[config.mk]
export PLATFORM = asap7
export DESIGN_NAME = pipe_hazard_ctrl
export DESIGN_NICKNAME = d
export VERILOG_FILES = /design/src/rtl/pipe_hazard_ctrl_pkg.sv /design/src/rtl/pipe_hazard_ctrl_hazard_detect.sv /design/src/rtl/pipe_hazard_ctrl.sv
export SDC_FILE = /design/constraint.sdc
export NUM_CORES = 1
export LEC_CHECK = 0
export BUFFER_PORTS_ARGS = -buffer_cell BUFx2_ASAP7_75t_R
export CAP_MARGIN = 25
export CORE_MARGIN = 3
export CORE_UTILIZATION = 50
export CORNER = WC
export DETAILED_ROUTE_END_ITERATION = 8
export PLACE_DENSITY = 0.8
export SETUP_SLACK_MARGIN = 2.0
export SLEW_MARGIN = 20
export SYNTH_ARGS = -nofsm -noshare
export SYNTH_HDL_FRONTEND = slang
export SYNTH_SLANG_ARGS = --single-unit
export TNS_END_PERCENT = 1
[constraint.sdc]
# times in ps, capacitances in fF
create_clock -name clk -period 664 [get_ports clk]
set_clock_uncertainty 10 [all_clocks]
set_input_delay 199.2 -clock clk [delete_from_list [all_inputs] [get_ports clk]]
set_output_delay 199.2 -clock clk [all_outputs]
set_load 2 [all_outputs]
[src/rtl/pipe_hazard_ctrl_pkg.sv]
// Shared types and constants for the pipeline stall/flush sequencer.
// Optional feature macro: HAZARD_PERF_CNT_EN (see pipe_hazard_ctrl).
package pipe_hazard_ctrl_pkg;

  localparam int unsigned REG_IDX_W       = 5;
  localparam int unsigned STATE_W         = 2;
  localparam int unsigned MEM_TIMEOUT_DEF = 16;
  localparam int unsigned CNT_W_DEF       = 8;
  localparam int unsigned PERF_W          = 32;

  typedef enum logic [STATE_W-1:0] {
    ST_RUN      = 2'd0,
    ST_MEM_WAIT = 2'd1,
    ST_FAULT    = 2'd2
  } ctrl_state_e;

  // Encoding 3 is unreachable but is treated exactly like FAULT.
  function automatic logic is_fault_state(input ctrl_state_e s);
    return (s != ST_RUN) && (s != ST_MEM_WAIT);
  endfunction

endpackage

[src/rtl/pipe_hazard_ctrl_hazard_detect.sv]
// Load-use comparator between the ID instruction and a load in EX.
// Purely combinational so a forwarding unit can reuse it.
module pipe_hazard_ctrl_hazard_detect
  import pipe_hazard_ctrl_pkg::*;
(
  input  logic [REG_IDX_W-1:0] id_rs1_i,
  input  logic [REG_IDX_W-1:0] id_rs2_i,
  input  logic                 id_uses_rs1_i,
  input  logic                 id_uses_rs2_i,
  input  logic [REG_IDX_W-1:0] ex_rd_i,
  input  logic                 ex_mem_read_i,
  output logic                 load_use_o
);

  logic rd_valid;
  logic rs1_hit;
  logic rs2_hit;

  // x0 is never written, so a load into it cannot create a hazard.
  assign rd_valid   = ex_mem_read_i && (ex_rd_i != REG_IDX_W'(0));
  assign rs1_hit    = id_uses_rs1_i && (id_rs1_i == ex_rd_i);
  assign rs2_hit    = id_uses_rs2_i && (id_rs2_i == ex_rd_i);
  assign load_use_o = rd_valid && (rs1_hit || rs2_hit);

endmodule

[src/rtl/pipe_hazard_ctrl.sv]
// Stall/flush sequencer for the five-stage pipeline: load-use, EX redirect and dmem wait/timeout.
// Define HAZARD_PERF_CNT_EN to add the perf_* stall/flush/load-use counters.
module pipe_hazard_ctrl
  import pipe_hazard_ctrl_pkg::*;
#(
  parameter int unsigned MEM_TIMEOUT = MEM_TIMEOUT_DEF,
  parameter int unsigned CNT_W       = CNT_W_DEF
) (
  input  logic                 clk,
  input  logic                 reset,
  input  logic [REG_IDX_W-1:0] id_rs1,
  input  logic [REG_IDX_W-1:0] id_rs2,
  input  logic                 id_uses_rs1,
  input  logic                 id_uses_rs2,
  input  logic [REG_IDX_W-1:0] ex_rd,
  input  logic                 ex_mem_read,
  input  logic                 ex_redirect,
  input  logic                 mem_req,
  input  logic                 dmem_ready,
  output logic                 pc_stall,
  output logic                 ifid_stall,
  output logic                 ifid_flush,
  output logic                 idex_stall,
  output logic                 idex_flush,
  output logic                 exmem_stall,
  output logic                 memwb_bubble,
  output logic                 mem_fault,
  output logic [STATE_W-1:0]   ctrl_state
`ifdef HAZARD_PERF_CNT_EN
  ,
  output logic [PERF_W-1:0]    perf_stall_cycles,
  output logic [PERF_W-1:0]    perf_flushes,
  output logic [PERF_W-1:0]    perf_load_use
`endif
);

  ctrl_state_e      state_q, state_d;
  logic [CNT_W-1:0] wait_cnt_q, wait_cnt_d;
  logic             mem_fault_q, mem_fault_d;
  logic             freeze;
  logic             load_use;

  pipe_hazard_ctrl_hazard_detect u_hazard_detect (
    .id_rs1_i      (id_rs1),
    .id_rs2_i      (id_rs2),
    .id_uses_rs1_i (id_uses_rs1),
    .id_uses_rs2_i (id_uses_rs2),
    .ex_rd_i       (ex_rd),
    .ex_mem_read_i (ex_mem_read),
    .load_use_o    (load_use)
  );

  always_ff @(posedge clk or posedge reset) begin
    if (reset) begin
      state_q     <= ST_RUN;
      wait_cnt_q  <= '0;
      mem_fault_q <= 1'b0;
    end else begin
      state_q     <= state_d;
      wait_cnt_q  <= wait_cnt_d;
      mem_fault_q <= mem_fault_d;
    end
  end

  // Next state, wait counter and stall/flush priority.
  always_comb begin
    state_d      = state_q;
    wait_cnt_d   = wait_cnt_q;
    mem_fault_d  = mem_fault_q;
    freeze       = 1'b0;
    pc_stall     = 1'b0;
    ifid_stall   = 1'b0;
    ifid_flush   = 1'b0;
    idex_stall   = 1'b0;
    idex_flush   = 1'b0;
    exmem_stall  = 1'b0;
    memwb_bubble = 1'b0;

    case (state_q)
      ST_RUN: begin
        if (mem_req && !dmem_ready) begin
          freeze     = 1'b1;
          state_d    = ST_MEM_WAIT;
          wait_cnt_d = CNT_W'(1);
        end
      end
      ST_MEM_WAIT: begin
        if (dmem_ready) begin
          state_d    = ST_RUN;
          wait_cnt_d = '0;
        end else begin
          freeze = 1'b1;
          if (wait_cnt_q == CNT_W'(MEM_TIMEOUT - 1)) begin
            state_d     = ST_FAULT;
            mem_fault_d = 1'b1;
          end else begin
            wait_cnt_d = wait_cnt_q + CNT_W'(1);
          end
        end
      end
      default: begin
        freeze = 1'b1;
      end
    endcase

    // EX holds while frozen, so a redirect or load-use is simply deferred.
    if (freeze) begin
      pc_stall     = 1'b1;
      ifid_stall   = 1'b1;
      idex_stall   = 1'b1;
      exmem_stall  = 1'b1;
      memwb_bubble = 1'b1;
    end else if (ex_redirect) begin
      ifid_flush = 1'b1;
      idex_flush = 1'b1;
    end else if (load_use) begin
      pc_stall   = 1'b1;
      ifid_stall = 1'b1;
      idex_flush = 1'b1;
    end
  end

  assign mem_fault  = mem_fault_q;
  assign ctrl_state = state_q;

`ifdef HAZARD_PERF_CNT_EN
  logic [PERF_W-1:0] perf_stall_q, perf_stall_d;
  logic [PERF_W-1:0] perf_flush_q, perf_flush_d;
  logic [PERF_W-1:0] perf_lu_q, perf_lu_d;

  always_ff @(posedge clk or posedge reset) begin
    if (reset) begin
      perf_stall_q <= '0;
      perf_flush_q <= '0;
      perf_lu_q    <= '0;
    end else begin
      perf_stall_q <= perf_stall_d;
      perf_flush_q <= perf_flush_d;
      perf_lu_q    <= perf_lu_d;
    end
  end

  // Counters wrap naturally and stop once the fault is latched.
  always_comb begin
    perf_stall_d = perf_stall_q;
    perf_flush_d = perf_flush_q;
    perf_lu_d    = perf_lu_q;
    if (!is_fault_state(state_q)) begin
      if (pc_stall) begin
        perf_stall_d = perf_stall_q + PERF_W'(1);
      end
      if (!freeze && ex_redirect) begin
        perf_flush_d = perf_flush_q + PERF_W'(1);
      end
      if (!freeze && !ex_redirect && load_use) begin
        perf_lu_d = perf_lu_q + PERF_W'(1);
      end
    end
  end

  assign perf_stall_cycles = perf_stall_q;
  assign perf_flushes      = perf_flush_q;
  assign perf_load_use     = perf_lu_q;
`endif

endmodule
# Word-level counts from Yosys, hierarchy flattened
# Index checks and enable logic that the tools add are counted.
# totals
reg_bits	11
output_inout_bits	10
word_cells	44
# classes
add_sub_neg	1
eq_ne	7
n_mux	19
bitwise	1
reduce_logical	13
# op_table
op	count
$mux W8	3
$pmux W8 S2	1
$eq A5 B5 Y1	2
$mux W1	10
$reduce_and A3 Y1	3
$add A8 B1 Y8 const B	1
$eq A8 B4 Y1 const B	1
$mux W2	3
$ne A3 B3 Y1 const B	2
$logic_and A1 B1 Y1	5
$reduce_bool A5 Y1	1
$pmux W2 S2	1
$eq A2 B1 Y1 const B	1
$logic_not A2 Y1	1
$ne A2 B2 Y1 const B	1
$pmux W1 S2	1
$reduce_bool A2 Y1	1
$logic_not A1 Y1	1
$logic_or A1 B1 Y1	1
$not A1 Y1	1

# Longest topological paths before layout
# Gate-level depths: netlist of the first run.
# depth
depth_word	7
depth_mapped	6

# Modules after synthesis
# Synthesis of the first run repeated with hierarchy kept, for this count alone.
# hier_totals
hier_cells	97
area_unflattened_um2	12.772
# modules_own_cells
module	instances	cells_each	area_per_inst_um2	seq_area_each_um2
pipe_hazard_ctrl	1	80	10.396	4.170
pipe_hazard_ctrl_hazard_detect	1	17	2.377	0.000

# Least setup slack after synthesis of the first run
# OpenSTA, ideal clock, no wires.
# synth_path
path_kind	in2out
start	input port id_rs2[4]
end	output port pc_stall
t_arrival_ps	420.9
required_ps	454.8
setup_slack_ps	33.9
cell_stages	6
path_cell_list	XNOR2x2 AND2x2 AO32x1 NAND3x1 OAI21x1 BUFx2
# synth_between
elab_chain_len	7
# synth_rtl
item	line	rtl
start: declaration	pipe_hazard_ctrl.sv:12	input logic [REG_IDX_W-1:0] id_rs2,
$eq A5 B5 Y1	pipe_hazard_ctrl_hazard_detect.sv:22	assign rs2_hit = id_uses_rs2_i && (id_rs2_i == ex_rd_i);
$logic_and A1 B1 Y1	pipe_hazard_ctrl_hazard_detect.sv:22	
$logic_or A1 B1 Y1	pipe_hazard_ctrl_hazard_detect.sv:23	assign load_use_o = rd_valid && (rs1_hit || rs2_hit);
$logic_and A1 B1 Y1	pipe_hazard_ctrl_hazard_detect.sv:23	
$mux W1 (3 in series)	n/a	
end: declaration	pipe_hazard_ctrl.sv:20	output logic pc_stall,
# Every way passes these cells.

# Final worst setup path of the first run
# layout_path
start	input port ex_rd[4]
end	output port ifid_stall
# layout_between
elab_chain_len	7
# layout_rtl
item	line	rtl
start: declaration	pipe_hazard_ctrl.sv:15	input logic [REG_IDX_W-1:0] ex_rd,
$eq A5 B5 Y1, on equally long branches	pipe_hazard_ctrl_hazard_detect.sv:21, pipe_hazard_ctrl_hazard_detect.sv:22	
$logic_and A1 B1 Y1, on equally long branches	pipe_hazard_ctrl_hazard_detect.sv:21, pipe_hazard_ctrl_hazard_detect.sv:22	
$logic_or A1 B1 Y1	pipe_hazard_ctrl_hazard_detect.sv:23	
$logic_and A1 B1 Y1 (*)	pipe_hazard_ctrl_hazard_detect.sv:23	
$mux W1 (*)	pipe_hazard_ctrl.sv:116	end else if (load_use) begin
$mux W1 (*)	pipe_hazard_ctrl.sv:113	end else if (ex_redirect) begin
$mux W1 (*)	pipe_hazard_ctrl.sv:107	if (freeze) begin
end: declaration	pipe_hazard_ctrl.sv:21	output logic ifid_stall,
# Every way passes the cells marked *; elsewhere a longest branch is shown, timed or not.

==> metrics.sh, run 1 <==
FINALWEIGHTEDCONGESTION=0.4680
WORST_PATH_DOMINANT_CELL_FAMILY='compound AO/OA/AOI/OAI gates'
GROUTE.USAGE.OVERALL=0.02900
YOSYS_WARNINGS=1
FINAL.SETUP.TNS_PS=0
CLKLATENCYLATEPIN_PS=61
M4ROUTEDLENGTH_MICRONS=37
TOTALWIRELENGTH_MICRONS=288
FLOORPLAN.IO_PINS=33
ROUTEDLENGTHM2_MICRONS=69
SYN_AREA_PER_CELL_SQ_UM=0.1381
GRT_PASS1_WL_MICRONS=445
WORST_SLEW_PIN_SLEW_PS=141.3
RESULT_OF_THE_RUN='finished clean'
WORST_HOLD_PATH_TYPE='reg -> reg'
TIMING.MAX_SLEW.REL_SLACK=0.5586
WORST_SETUP_HOLD_PATH_CLK_SLEW_PS=33
CRIT_BUF_INV=2
SYNTH_SEQUENTIAL_AREA_RATIO=0.3393
NUM-FILL-CELLS=123
PLACEMENT.CELL_AREA_SQ_UM=15.57
SETUP-VIOLATIONS-FINAL=0
WL_PER_CELL_MICRONS=1.756
ROUTED_WL_M3_MICRONS=118
MAX_CLOCK_FREQ_MHz=1526
YS_SEQ_ELEMENTS=11
NETLIST.TOP_CELL.BY_AREA='DFFASRHQNx1_ASAP7_75t_R'
CTS.SINK_COUNT=11
CTSRESIZECOUNT=0
ANTENNA_CELLS_INSERTED=0
DETAIL-ROUTE-ANTENNA-NETS=0
YS_TOP_CELLS_BY_AREA='DFFASRHQNx1_ASAP7_75t_R (34%), XNOR2x2_ASAP7_75t_R (13%), AND3x1_ASAP7_75t_R (5.0%), NAND2x1_ASAP7_75t_R (5.0%), AOI21x1_ASAP7_75t_R (3.8%)'
MAPPEDNETLISTAREA_SQ_UM=12.29
DIE-AREA_SQ_UM=120.1
TIMING.CRITICAL_PATH.SLOWEST_STAGE_CELL='XNOR2x2_ASAP7_75t_R'
START_UTIL=0.5449
STDCELL_AREA_SQ_UM=15.99
NNETSFINAL=154
NUM_VIAS=949
DP.CELLS=160
RR_WORST_DEPTH=5
WORST-PATH-STAGES=7
CTS-ROOT-BUF='BUFx2_ASAP7_75t_R'
CRITICAL_PATH.STARTPOINT_TYPE='input pin'
REPORTED_MAX_CAP_VIOLATION_COUNT=0
IR_DROP_uV=1720
DRTITER0DRC=16
STD_CELL_ROWS=17
MIN_DELAY_PATH_DEPTH=1
CTS-HTREE-LEVELS=1
TIMING.CRITICAL_PATH.FANOUT_MAX=3
POWER.STATIC_LEAKAGE_nW=181.3
MAXSLEWVIOLCOUNT=0
CTS-HOLD-FIX-BUFFERS=0
CRITPATHMOSTFREQUENTCELL='BUFx2_ASAP7_75t_R'
GRT_MAX_DEGREE=12
UNREPAIRED_SETUP_ENDPOINTS_AFTER_GLOBAL_ROUTING='true'
POST-CTS-SETUP-BUFFERS=0
YOSYSTOPAREACELLSHARE=0.3393
CP-END-KIND='output port'
MIN_PERIOD_OVER_PERIOD=0.9871
NUMCTSBUFFERS=3
CORE_REGION_AREA_SQ_UM=22.56
MAX_STAGE_DELAY_PS=54
TIMING.FINAL.HOLD_VIOLATIONS=0
SETUP_SLACK_PS=8.595
CP.ARRIVAL_PS=446
MAX-CLOCK-PATH-BUFFERS=2
NUMBER_OF_GLOBAL_ROUTE_VIAS_BEFORE_REPAIR=947
PORT-BUFFER-COUNT=32
WORST-ENDPOINT-REQUIRED_PS=455
POST-ROUTE-DRC-COUNT=0
GR-TOTAL-OVERFLOW=0
AREAGROWTHSYNTHTOFINISH_PCT=30.13
DIE_W_MICRONS=10.96
COUNT_OF_NON_FILLER_CELLS_IN_THE_FINISHED_LAYOUT=164
WORST-SETUP-PATH-TYPE='in -> out'
POST_ROUTE_CELLS_DRIVE_ABOVE_1_SHARE=0.4846
POWER_DENSITY_nW_PER_UM2=1913
SYN-INSTANCE-COUNT=89
SYNTHDISTINCTLIBCELLS=30
CRITICAL_PATH.CELL_CHAIN='BUFx2 > XNOR2x2 > AND2x2 > AO32x1 > NAND3x1 > OAI21x1 > BUFx2'
AVGVIACOUNTPERCELL=5.787
FINALCRITICALPERIOD_PS=655.4
FINAL.HOLD.WORST_SLACK_PS=70.85
DRT_FIRST_PASS_ITERS=4
DIEHEIGHT_MICRONS=10.96
TRITONCTS='built'
DP_HPWL_MICRONS=261.3
PRECTSSETUPSLACK_PS=5.147
synth_stat cells:
cell type and count:
TIEHIx1_ASAP7_75t_R 1, NAND2x1_ASAP7_75t_R 7, AND4x1_ASAP7_75t_R 3, AOI21x1_ASAP7_75t_R 4, OA21x2_ASAP7_75t_R 2, XOR2x2_ASAP7_75t_R 2
AO22x2_ASAP7_75t_R 1, AO21x1_ASAP7_75t_R 2, AOI22x1_ASAP7_75t_R 2, BUFx2_ASAP7_75t_R 3, INVx1_ASAP7_75t_R 8, OR5x1_ASAP7_75t_R 1
OR4x2_ASAP7_75t_R 3, BUFx6f_ASAP7_75t_R 1, OR3x1_ASAP7_75t_R 3, AND3x1_ASAP7_75t_R 7, OR2x2_ASAP7_75t_R 1, INVx2_ASAP7_75t_R 1
AND2x2_ASAP7_75t_R 5, OR5x2_ASAP7_75t_R 1, NAND3x1_ASAP7_75t_R 1, XNOR2x2_ASAP7_75t_R 10, OA211x2_ASAP7_75t_R 1, DFFASRHQNx1_ASAP7_75t_R 11
AO22x1_ASAP7_75t_R 1, OR4x1_ASAP7_75t_R 1, AO32x1_ASAP7_75t_R 1, OAI21x1_ASAP7_75t_R 3, BUFx4f_ASAP7_75t_R 1, NOR2x1_ASAP7_75t_R 1
registers in the layout (all words and copies together) (netlist names):
signal and count:
ctrl_state 2, mem_fault 1, wait_cnt_q 8
through the flow:
step | utilization | power [mW]
floorplan | - | 0.01438
global placement | 0.6904 | 0.01679
detailed placement | 0.6904 | 0.01687
CTS | 0.7091 | 0.03074
global route | 0.7091 | 0.03155
finish | 0.7091 | 0.03060
worst paths after layout:
path	slack, ps	startpoint	endpoint
max in group asynchronous	452	reset	ctrl_state[1]$_DFFE_PP0P_
max	9	ex_rd[4]	ifid_stall
max reg2reg	194	wait_cnt_q[0]$_DFFE_PP0P_	wait_cnt_q[0]$_DFFE_PP0P_
min reg2reg	71	mem_fault$_DFFE_PP0P_	mem_fault$_DFFE_PP0P_
min in group asynchronous	154	reset	wait_cnt_q[5]$_DFFE_PP0P_
min	71	mem_fault$_DFFE_PP0P_	mem_fault$_DFFE_PP0P_
cell type report:
class,instances,area (sq um),share of cell area
Tap cell,34,0.9914,0.06199
Tie cell,11,0.4811,0.03008
Sequential cell,11,4.170,0.2607
Clock buffer,4,0.4228,0.02644
Multi-Input combinational cell,63,7.188,0.4494
Inverter,9,0.4082,0.02552
Timing Repair Buffer,32,2.333,0.1459
layout by cell type (no fill, tap or decap), drive strengths merged:
cell type,n
DFFASRHQN,11
BUF,36
OR2,1
AND4,3
NAND3,1
OR3,3
AO21,2
INV,9
NOR2,1
OR5,2
XOR2,2
OAI21,3
OA211,1
AO22,2
AOI21,4
XNOR2,10
TIEHI,11
AND2,5
NAND2,7
AOI22,2
OR4,4
OA21,2
AND3,7
AO32,1
layer usage:
layer  share of wire  track usage  up-vias
M7                 0            0        -
M1                 -            -      377
M4              0.13      0.02366       33
M2              0.24      0.04090      478
M3              0.41      0.04634       61
M5              0.21      0.03645        0
M6                 0            0        0
kinds of logic after synthesis:
family,synth area share
other,0.003559
flip-flops,0.3393
AO/OA/AOI/OAI,0.1625
buffers and inverters,0.07236
XOR/XNOR,0.1566
AND/OR/NAND/NOR,0.2657
worst reg2reg max path, stage by stage (launching register included):
cell and delay, ps:
DFFASRHQNx1_ASAP7_75t_R 133, OR4x2_ASAP7_75t_R 92, OR4x1_ASAP7_75t_R 74, AO22x2_ASAP7_75t_R 55, OA211x2_ASAP7_75t_R 62, AOI21x1_ASAP7_75t_R 19
power breakdown:
group | total, mW | internal, mW | switching [mW]
Combinational | 0.00605 | 0.00351 | 0.00240
Clock | 0.0141 | 0.00852 | 0.00554
Sequential | 0.0105 | 0.0104 | 0
Power figures use the tool's default switching activity.
==> inputs of run 2 (changes only) <==
==> constraint.sdc (replaced) <==
# times in ps, capacitances in fF
create_clock -name clk -period 650 [get_ports clk]
set_clock_uncertainty 10 [all_clocks]
set_input_delay 195 -clock clk [delete_from_list [all_inputs] [get_ports clk]]
set_output_delay 195 -clock clk [all_outputs]
set_load 2 [all_outputs]
==> run 2 against run 1 <==
  * Combinational power increased by 7.6%
  * Global-route usage about the same
  * Clock-buffer cell count unchanged
  * Via count decreased by 0.74%
  * Non-clock buffer count unchanged
==> metrics.sh, run 2 (synthesized netlist as in run 1, its figures left out) <==
RESULT_OF_THE_RUN='finished clean'  # unchanged
WL_PER_CELL_MICRONS=1.780  # was 1.756 microns
WORST_SETUP_HOLD_PATH_CLK_SLEW_PS=33  # about the same
CTS-ROOT-BUF='BUFx2_ASAP7_75t_R'  # unchanged
CRITICAL_PATH.CELL_CHAIN='BUFx4f > XNOR2x2 > AND4x1 > AO32x1 > NAND3x1 > AOI21x1 > BUFx2'  # was BUFx2 > XNOR2x2 > AND2x2 > AO32x1 > NAND3x1 > OAI21x1 > BUFx2
MIN_PERIOD_OVER_PERIOD=0.9838
CORE_REGION_AREA_SQ_UM=22.56  # unchanged
FINAL.SETUP.TNS_PS=0  # unchanged
GROUTE.USAGE.OVERALL=0.02872  # was 0.02900
CRITICAL_PATH.STARTPOINT_TYPE='input pin'  # unchanged
CP.ARRIVAL_PS=434  # was 446 ps
SETUP-VIOLATIONS-FINAL=0  # unchanged
ANTENNA_CELLS_INSERTED=0  # unchanged
MAX_STAGE_DELAY_PS=51  # was 54 ps
POST-CTS-SETUP-BUFFERS=0  # unchanged
MAX_CLOCK_FREQ_MHz=1564
CTS-HOLD-FIX-BUFFERS=0  # unchanged
POST-ROUTE-DRC-COUNT=0  # unchanged
LARGEST_REGISTER='wait_cnt_q'  # unchanged
DP.CELLS=160  # unchanged
COUNT_OF_NON_FILLER_CELLS_IN_THE_FINISHED_LAYOUT=164  # unchanged
TIMING.FINAL.HOLD_VIOLATIONS=0  # unchanged
TIMING.CRITICAL_PATH.FANOUT_MAX=3  # unchanged
PORT-BUFFER-COUNT=32  # unchanged
FINAL_CELL_MIX='BUFx2_ASAP7_75t_R (26), DFFASRHQNx1_ASAP7_75t_R (11), TIEHIx1_ASAP7_75t_R (11)'  # was BUFx2_ASAP7_75t_R (35), DFFASRHQNx1_ASAP7_75t_R (11), TIEHIx1_ASAP7_75t_R (11)
DRTITER0DRC=34  # was 16
STDCELL_AREA_SQ_UM=16.24  # was 15.99 sq um
AVGVIACOUNTPERCELL=5.744  # was 5.787
WORST_PATH_DOMINANT_CELL_FAMILY='compound AO/OA/AOI/OAI gates'  # unchanged
MAX-CLOCK-PATH-BUFFERS=2  # unchanged
START_UTIL=0.5449  # unchanged
FINAL.HOLD.WORST_SLACK_PS=70.32  # was 70.85 ps
DP_HPWL_MICRONS=260.1  # was 261.3 microns
CLKLATENCYLATEPIN_PS=61  # about the same
POWER.STATIC_LEAKAGE_nW=188.0  # was 181.3 nW
FLOORPLAN.IO_PINS=33  # unchanged
CRIT_BUF_INV=2  # unchanged
UNREPAIRED_SETUP_ENDPOINTS_AFTER_GLOBAL_ROUTING='false'  # was true
DIE_W_MICRONS=10.96  # unchanged
DRT_FIRST_PASS_ITERS=4  # unchanged
WORST-ENDPOINT-REQUIRED_PS=445  # was 455 ps
GR-TOTAL-OVERFLOW=0  # unchanged
WORST-SETUP-PATH-TYPE='in -> out'  # unchanged
DETAIL-ROUTE-ANTENNA-NETS=0  # unchanged
DIEHEIGHT_MICRONS=10.96  # unchanged
MAXSLEWVIOLCOUNT=0  # unchanged
TRITONCTS='built'  # unchanged
POWER_DENSITY_nW_PER_UM2=1945  # was 1913 nW/um^2
FINALCRITICALPERIOD_PS=639.5
STD_CELL_ROWS=17  # unchanged
NUM_VIAS=942  # was 949
WORST_SLEW_PIN_SLEW_PS=141.5  # was 141.3 ps
PLACEMENT.CELL_AREA_SQ_UM=15.57  # unchanged
CTS.SINK_COUNT=11  # unchanged
DIE-AREA_SQ_UM=120.1  # unchanged
TOTALWIRELENGTH_MICRONS=292  # was 288 microns
NUM-FILL-CELLS=111  # was 123
GRT_PASS1_WL_MICRONS=440  # was 445 microns
IR_DROP_uV=1718  # was 1720 uV
NUMBER_OF_GLOBAL_ROUTE_VIAS_BEFORE_REPAIR=940  # was 947
NUMCTSBUFFERS=3  # unchanged
REPORTED_MAX_CAP_VIOLATION_COUNT=0  # unchanged
MOST_FREQUENT_STANDARD_CELL_IN_THE_LAYOUT_EXCLUDING_FILL_AND_TAP_CELLS='BUFx2_ASAP7_75t_R'  # unchanged
CP-END-KIND='output port'  # unchanged
POST_ROUTE_CELLS_DRIVE_ABOVE_1_SHARE=0.4846  # unchanged
GRT_MAX_DEGREE=12  # unchanged
AREAGROWTHSYNTHTOFINISH_PCT=32.15  # was 30.13%
LARGEST_REGISTER_FF_COUNT=8  # unchanged
P_TOTAL_mW=0.03159  # was 0.03060 mW
TIMING.CRITICAL_PATH.SLOWEST_STAGE_CELL='XNOR2x2_ASAP7_75t_R'  # unchanged
NNETSFINAL=154  # unchanged
FINALWEIGHTEDCONGESTION=0.4680  # unchanged
TIMING.MAX_SLEW.REL_SLACK=0.5578  # was 0.5586
WORST_HOLD_PATH_TYPE='reg -> reg'  # unchanged
CTS-HTREE-LEVELS=1  # unchanged
run 2: through the flow:
step           utilization  worst slack, ps
2_1_floorplan            -            28.26
3_3_place_gp        0.6904            3.081
3_5_place_dp        0.6904          -0.8079
4_1_cts             0.7091            1.109
5_1_grt             0.7201            1.936
6_report            0.7201            10.51
run 2: cell type report:
| type | instances | area, sq um | area share |
|---|---|---|---|
| inverter | 9 | 0.4082 | 0.02513 |
| timing repair buffer | 32 | 2.581 | 0.1589 |
| tap | 34 | 0.9914 | 0.06104 |
| clock buffer | 4 | 0.4228 | 0.02603 |
| sequential | 11 | 4.170 | 0.2567 |
| multi-input combinational | 63 | 7.188 | 0.4425 |
| tie | 11 | 0.4811 | 0.02962 |
run 2: layer usage:
metal	global-route usage	wire, microns	part of all wire	up-vias
M1	-	-	-	377
M2	0.03893	72	0.25	469
M3	0.04783	120	0.41	63
M4	0.02235	36	0.12	33
M5	0.03645	63	0.22	0
M6	0	0	0	0
M7	0	0	0	-
run 2: power breakdown:
part           switching (mW)  internal [mW]  total [mW]
clock                 0.00567        0.00870      0.0144
sequential                  0         0.0107      0.0107
combinational         0.00247        0.00389     0.00651
total                 0.00813         0.0233      0.0316
run 2: final timing paths:
path                                                 from                        end  slack (ps)  cells past startpoint
worst min-delay path                mem_fault$_DFFE_PP0P_      mem_fault$_DFFE_PP0P_          70                      1
worst min register to register      mem_fault$_DFFE_PP0P_      mem_fault$_DFFE_PP0P_          70                      1
worst max register to register  wait_cnt_q[0]$_DFFE_PP0P_  wait_cnt_q[0]$_DFFE_PP0P_         180                      5
worst max-delay path                             ex_rd[3]                 idex_flush          11                      7
max in group asynchronous                           reset  ctrl_state[1]$_DFFE_PP0P_         442                      2
min in group asynchronous                           reset  wait_cnt_q[5]$_DFFE_PP0P_         150                      2
run 2: what timing repair did:
item,4_1_cts,5_1_grt
resized for setup,0,13
endpoints found under the setup margin,3,3
pin swaps,1,9
==> inputs of run 3 (changes only) <==
--- a/config.mk
+++ b/config.mk
@@ -5,13 +5,14 @@
 export SDC_FILE = /design/constraint.sdc
 export NUM_CORES = 1
 export LEC_CHECK = 0
+export ABC_AREA = 1
 export BUFFER_PORTS_ARGS = -buffer_cell BUFx2_ASAP7_75t_R
 export CAP_MARGIN = 25
 export CORE_MARGIN = 3
 export CORE_UTILIZATION = 50
 export CORNER = WC
 export DETAILED_ROUTE_END_ITERATION = 8
-export PLACE_DENSITY = 0.8
+export PLACE_DENSITY = 0.78
 export SETUP_SLACK_MARGIN = 2.0
 export SLEW_MARGIN = 20
 export SYNTH_ARGS = -nofsm -noshare
==> run 3 against run 2 <==
  * Synthesized cell count grew 27%
  * Routed wire length increased by 6.5%
  * Sequential power grew 63%
  * Sequential share of layout area down 3.0 points
  * Combinational power grew to 4.9 times the previous value
  * Clock-buffer cell count unchanged
  * Via count grew 15%
  * Largest cell class unchanged
  * Largest power group is now combinational cells
==> metrics.sh, run 3 <==
CRITICAL_PATH.STARTPOINT_TYPE='input pin'  # unchanged
DRT_FIRST_PASS_ITERS=2  # was 4
YOSYS_WARNINGS=1  # unchanged
PWR-SHARE-SEQ=0.294  # was 0.339
FINAL.SETUP.TNS_PS=0  # unchanged
CRITICAL_PATH.CELL_CHAIN='BUFx2 > XNOR2x2 > NAND3x1 > NOR2x1 > OAI21x1 > AOI21x1 > BUFx2'  # was BUFx4f > XNOR2x2 > AND4x1 > AO32x1 > NAND3x1 > AOI21x1 > BUFx2
FINAL_CELL_MIX='BUFx2_ASAP7_75t_R (36), INVx1_ASAP7_75t_R (16), DFFASRHQNx1_ASAP7_75t_R (11), TIEHIx1_ASAP7_75t_R (11), OAI21x1_ASAP7_75t_R (9)'  # was BUFx2_ASAP7_75t_R (26), DFFASRHQNx1_ASAP7_75t_R (11), TIEHIx1_ASAP7_75t_R (11)
STDCELL_AREA_SQ_UM=18.40  # was 16.24 sq um
P_TOTAL_mW=0.05908  # was 0.03159 mW
YS_TOP_CELLS_BY_AREA='DFFASRHQNx1_ASAP7_75t_R (29%), XNOR2x2_ASAP7_75t_R (8.8%), OAI21x1_ASAP7_75t_R (7.2%), AOI21x1_ASAP7_75t_R (6.4%), NAND2x2_ASAP7_75t_R (5.0%)'  # was DFFASRHQNx1_ASAP7_75t_R (34%), XNOR2x2_ASAP7_75t_R (13%), AND3x1_ASAP7_75t_R (5.0%), NAND2x1_ASAP7_75t_R (5.0%), AOI21x1_ASAP7_75t_R (3.8%)
CLKLATENCYLATEPIN_PS=58  # was 61 ps
GROUTE.USAGE.OVERALL=0.02881  # was 0.02872
REPORTED_MAX_CAP_VIOLATION_COUNT=0  # unchanged
FINALWEIGHTEDCONGESTION=0.4648  # was 0.4680
IR_DROP_uV=1818  # was 1718 uV
SYNTH-ASYNC-RESET-RATIO=1.000  # unchanged
DIE_W_MICRONS=11.40  # was 10.96 microns
LARGEST_REGISTER='wait_cnt_q'  # unchanged
UNREPAIRED_SETUP_ENDPOINTS_AFTER_GLOBAL_ROUTING='false'  # unchanged
POST_ROUTE_CELLS_DRIVE_ABOVE_1_SHARE=0.4129  # was 0.4846
CP-END-KIND='output port'  # unchanged
YOSYSTOPAREACELLSHARE=0.2857  # was 0.3393
SYN-INSTANCE-COUNT=113  # was 89
REGISTER_AREA_SQ_UM=4.170  # unchanged
CTSRESIZECOUNT=0  # unchanged
POWER_DENSITY_nW_PER_UM2=3211  # was 1945 nW/um^2
POWER.SHARE.CLOCK=0.168  # was 0.455
SYNTH_MOST_COMMON_CELL='INVx1_ASAP7_75t_R'  # was DFFASRHQNx1_ASAP7_75t_R
TIMING.MAX_SLEW.REL_SLACK=0.5184  # was 0.5578
AVGVIACOUNTPERCELL=5.617  # was 5.744
START_UTIL=0.5322  # was 0.5449
TIMING.CRITICAL_PATH.SLOWEST_STAGE_CELL='XNOR2x2_ASAP7_75t_R'  # unchanged
TRITONCTS='built'  # unchanged
AREAGROWTHSYNTHTOFINISH_PCT=26.07  # was 32.15%
WORST_SLEW_PIN_SLEW_PS=154.1  # was 141.5 ps
TIMING.CRITICAL_PATH.FANOUT_MAX=4  # was 3
NET-SWITCHING-POWER_mW=0.02683  # was 0.008133 mW
PLACEMENT.CELL_AREA_SQ_UM=18.11  # was 15.57 sq um
MIN_PERIOD_OVER_PERIOD=0.9628  # was 0.9838
ANTENNA_CELLS_INSERTED=0  # unchanged
FLOORPLAN.IO_PINS=33  # unchanged
PORT-BUFFER-COUNT=32  # unchanged
GR-TOTAL-OVERFLOW=0  # unchanged
STD_CELL_ROWS=19  # was 17
CTS.SINK_COUNT=11  # unchanged
SYN_AREA_PER_CELL_SQ_UM=0.1292  # was 0.1381 sq um
DIE-AREA_SQ_UM=130.0  # was 120.1 sq um
CORE_REGION_AREA_SQ_UM=27.43  # was 22.56 sq um
MAXSLEWVIOLCOUNT=0  # unchanged
YS_SEQ_ELEMENTS=11  # unchanged
CRIT_BUF_INV=2  # unchanged
NNETSFINAL=179  # was 154
NUMBER_OF_GLOBAL_ROUTE_VIAS_BEFORE_REPAIR=1007  # was 940
MAX-CLOCK-PATH-BUFFERS=2  # unchanged
CTS-HOLD-FIX-BUFFERS=0  # unchanged
POST-CTS-SETUP-BUFFERS=0  # unchanged
GRT_PASS1_WL_MICRONS=488  # was 440 microns
P_INT_mW=0.03207  # was 0.02326 mW
TOTALWIRELENGTH_MICRONS=311  # was 292 microns
DP_HPWL_MICRONS=285.4  # was 260.1 microns
POST-ROUTE-DRC-COUNT=0  # unchanged
COMB_POWER_SHARE=0.538  # was 0.206
MOST_FREQUENT_STANDARD_CELL_IN_THE_LAYOUT_EXCLUDING_FILL_AND_TAP_CELLS='BUFx2_ASAP7_75t_R'  # unchanged
SYNTH.TOP_CELLS.BY_COUNT='INVx1_ASAP7_75t_R (16), DFFASRHQNx1_ASAP7_75t_R (11), OAI21x1_ASAP7_75t_R (9), AOI21x1_ASAP7_75t_R (8), XNOR2x2_ASAP7_75t_R (8)'  # was DFFASRHQNx1_ASAP7_75t_R (11), XNOR2x2_ASAP7_75t_R (10), INVx1_ASAP7_75t_R (8), AND3x1_ASAP7_75t_R (7), NAND2x1_ASAP7_75t_R (7)
CTS-ROOT-BUF='BUFx2_ASAP7_75t_R'  # unchanged
NUMCTSBUFFERS=3  # unchanged
RESULT_OF_THE_RUN='finished clean'  # unchanged
LARGEST_REGISTER_FF_COUNT=8  # unchanged
SYNTHDISTINCTLIBCELLS=29  # was 30
NUM_VIAS=1084  # was 942
WL_PER_CELL_MICRONS=1.611  # was 1.780 microns
DRTITER0DRC=15  # was 34
YOSYS_MOST_USED_DFF='DFFASRHQNx1_ASAP7_75t_R'  # unchanged
WORST-ENDPOINT-REQUIRED_PS=445  # about the same
MAX_STAGE_DELAY_PS=59  # was 51 ps
MAX_CLOCK_FREQ_MHz=1598  # was 1564 MHz
WORST_SETUP_HOLD_PATH_CLK_SLEW_PS=31  # was 33 ps
DETAIL-ROUTE-ANTENNA-NETS=0  # unchanged
CTS-HTREE-LEVELS=1  # unchanged
SETUP-VIOLATIONS-FINAL=0  # unchanged
WORST-SETUP-PATH-TYPE='in -> out'  # unchanged
FINALCRITICALPERIOD_PS=625.8  # was 639.5 ps
NETLIST.TOP_CELL.BY_AREA='DFFASRHQNx1_ASAP7_75t_R'  # unchanged
WORST_PATH_DOMINANT_CELL_FAMILY='buffers and inverters'  # was compound AO/OA/AOI/OAI gates
SYNTH_SEQUENTIAL_AREA_RATIO=0.2857  # was 0.3393
MAPPEDNETLISTAREA_SQ_UM=14.60  # was 12.29 sq um
NUM-FILL-CELLS=160  # was 111
GRT_MAX_DEGREE=12  # unchanged
WORST_HOLD_PATH_TYPE='reg -> reg'  # unchanged
CRITPATHMOSTFREQUENTCELL='BUFx2_ASAP7_75t_R'
TIMING.FINAL.HOLD_VIOLATIONS=0  # unchanged
POWER.SHARE.SWITCHING=0.4541  # was 0.2575
AREA_TAKEN_BY_MULTI_INPUT_LOGIC_GATES_SQ_UM=8.981  # was 7.188 sq um
POWER.STATIC_LEAKAGE_nW=184.8  # was 188.0 nW
DIEHEIGHT_MICRONS=11.40  # was 10.96 microns
CP.ARRIVAL_PS=421  # was 434 ps
run 3: cell count changes after synthesis, moves of 3 or more:
cell                 previous run  this run
AOI21x1_ASAP7_75t_R             4         8
AND3x1_ASAP7_75t_R              7         4
OAI21x1_ASAP7_75t_R             3         9
AND2x2_ASAP7_75t_R              5         2
OAI22x1_ASAP7_75t_R             0         3
INVx1_ASAP7_75t_R               8        16
NOR2x1_ASAP7_75t_R              1         7
AO21x1_ASAP7_75t_R              2         5
NAND2x2_ASAP7_75t_R             0         5
run 3: worst paths after layout:
path	from	depth (start not counted)	slack, ps	endpoint
min in group asynchronous	reset	2	156	ctrl_state[0]$_DFFE_PP0P_
setup / recovery	ex_rd[1]	7	24	ifid_stall
hold reg to reg	wait_cnt_q[2]$_DFFE_PP0P_	1	85	wait_cnt_q[2]$_DFFE_PP0P_
max in group asynchronous	reset	2	440	wait_cnt_q[7]$_DFFE_PP0P_
setup reg to reg	ctrl_state[0]$_DFFE_PP0P_	5	228	wait_cnt_q[3]$_DFFE_PP0P_
hold / removal	wait_cnt_q[2]$_DFFE_PP0P_	1	85	wait_cnt_q[2]$_DFFE_PP0P_
run 3: cell families (layout without fill, tap and decap cells):
logic type	count (synthesis)	count (layout)	synth area share
other	1	11	0.002997
flip-flops	11	11	0.2857
buffers and inverters	24	56	0.09590
AO/OA/AOI/OAI	30	30	0.2418
XOR/XNOR	8	8	0.08791
AND/OR/NAND/NOR	39	39	0.2857
run 3: cell type report:
| cell class | instances | area share |
|---|---|---|
| Multi-Input combinational cell | 77 | 0.4881 |
| Tie cell | 11 | 0.02615 |
| Sequential cell | 11 | 0.2266 |
| Inverter | 20 | 0.05626 |
| Clock buffer | 4 | 0.01585 |
| Tap cell | 38 | 0.06022 |
| Timing Repair Buffer | 32 | 0.1268 |
run 3: per-stage QoR:
| step | hold slack, ps | util | worst slack, ps | cells |
|---|---|---|---|---|
| floorplan | 78.92 | - | 59.47 | 123 |
| global placement | 83.39 | 0.6603 | 28.04 | 189 |
| finish | 85.43 | 0.6709 | 24.16 | 193 |
| CTS | 84.68 | 0.6709 | 23.26 | 193 |
| global route | 85.89 | 0.6709 | 8.054 | 193 |
| detailed placement | 85.31 | 0.6603 | 23.27 | 189 |
run 3: per-layer routing:
layer / vias up / wire [microns] / global-route usage
M1: 438 / - / -
M2: 558 / 97 / 0.04924
M3: 53 / 130 / 0.04881
M4: 33 / 26 / 0.01457
M5: 2 / 57 / 0.03148
M6: 0 / 0 / 0
M7: - / 0 / 0
run 3: power by group through the flow:
stage	logic (mW)	registers, mW	clock network [mW]
floorplan	0.0266	0.0172	0
global placement	0.0318	0.0176	0
detailed placement	0.0322	0.0177	0
CTS	0.0322	0.0174	0.0102
global route	0.0335	0.0176	0.0109
finish	0.0318	0.0174	0.00992
run 3: worst register-to-register path: cells and delay by family (launching register included):
kind	cells	stage delay [ps]
AND/OR/NAND/NOR	1	100
AO/OA/AOI/OAI	2	68
flip-flops	1	129
buffers and inverters	2	80
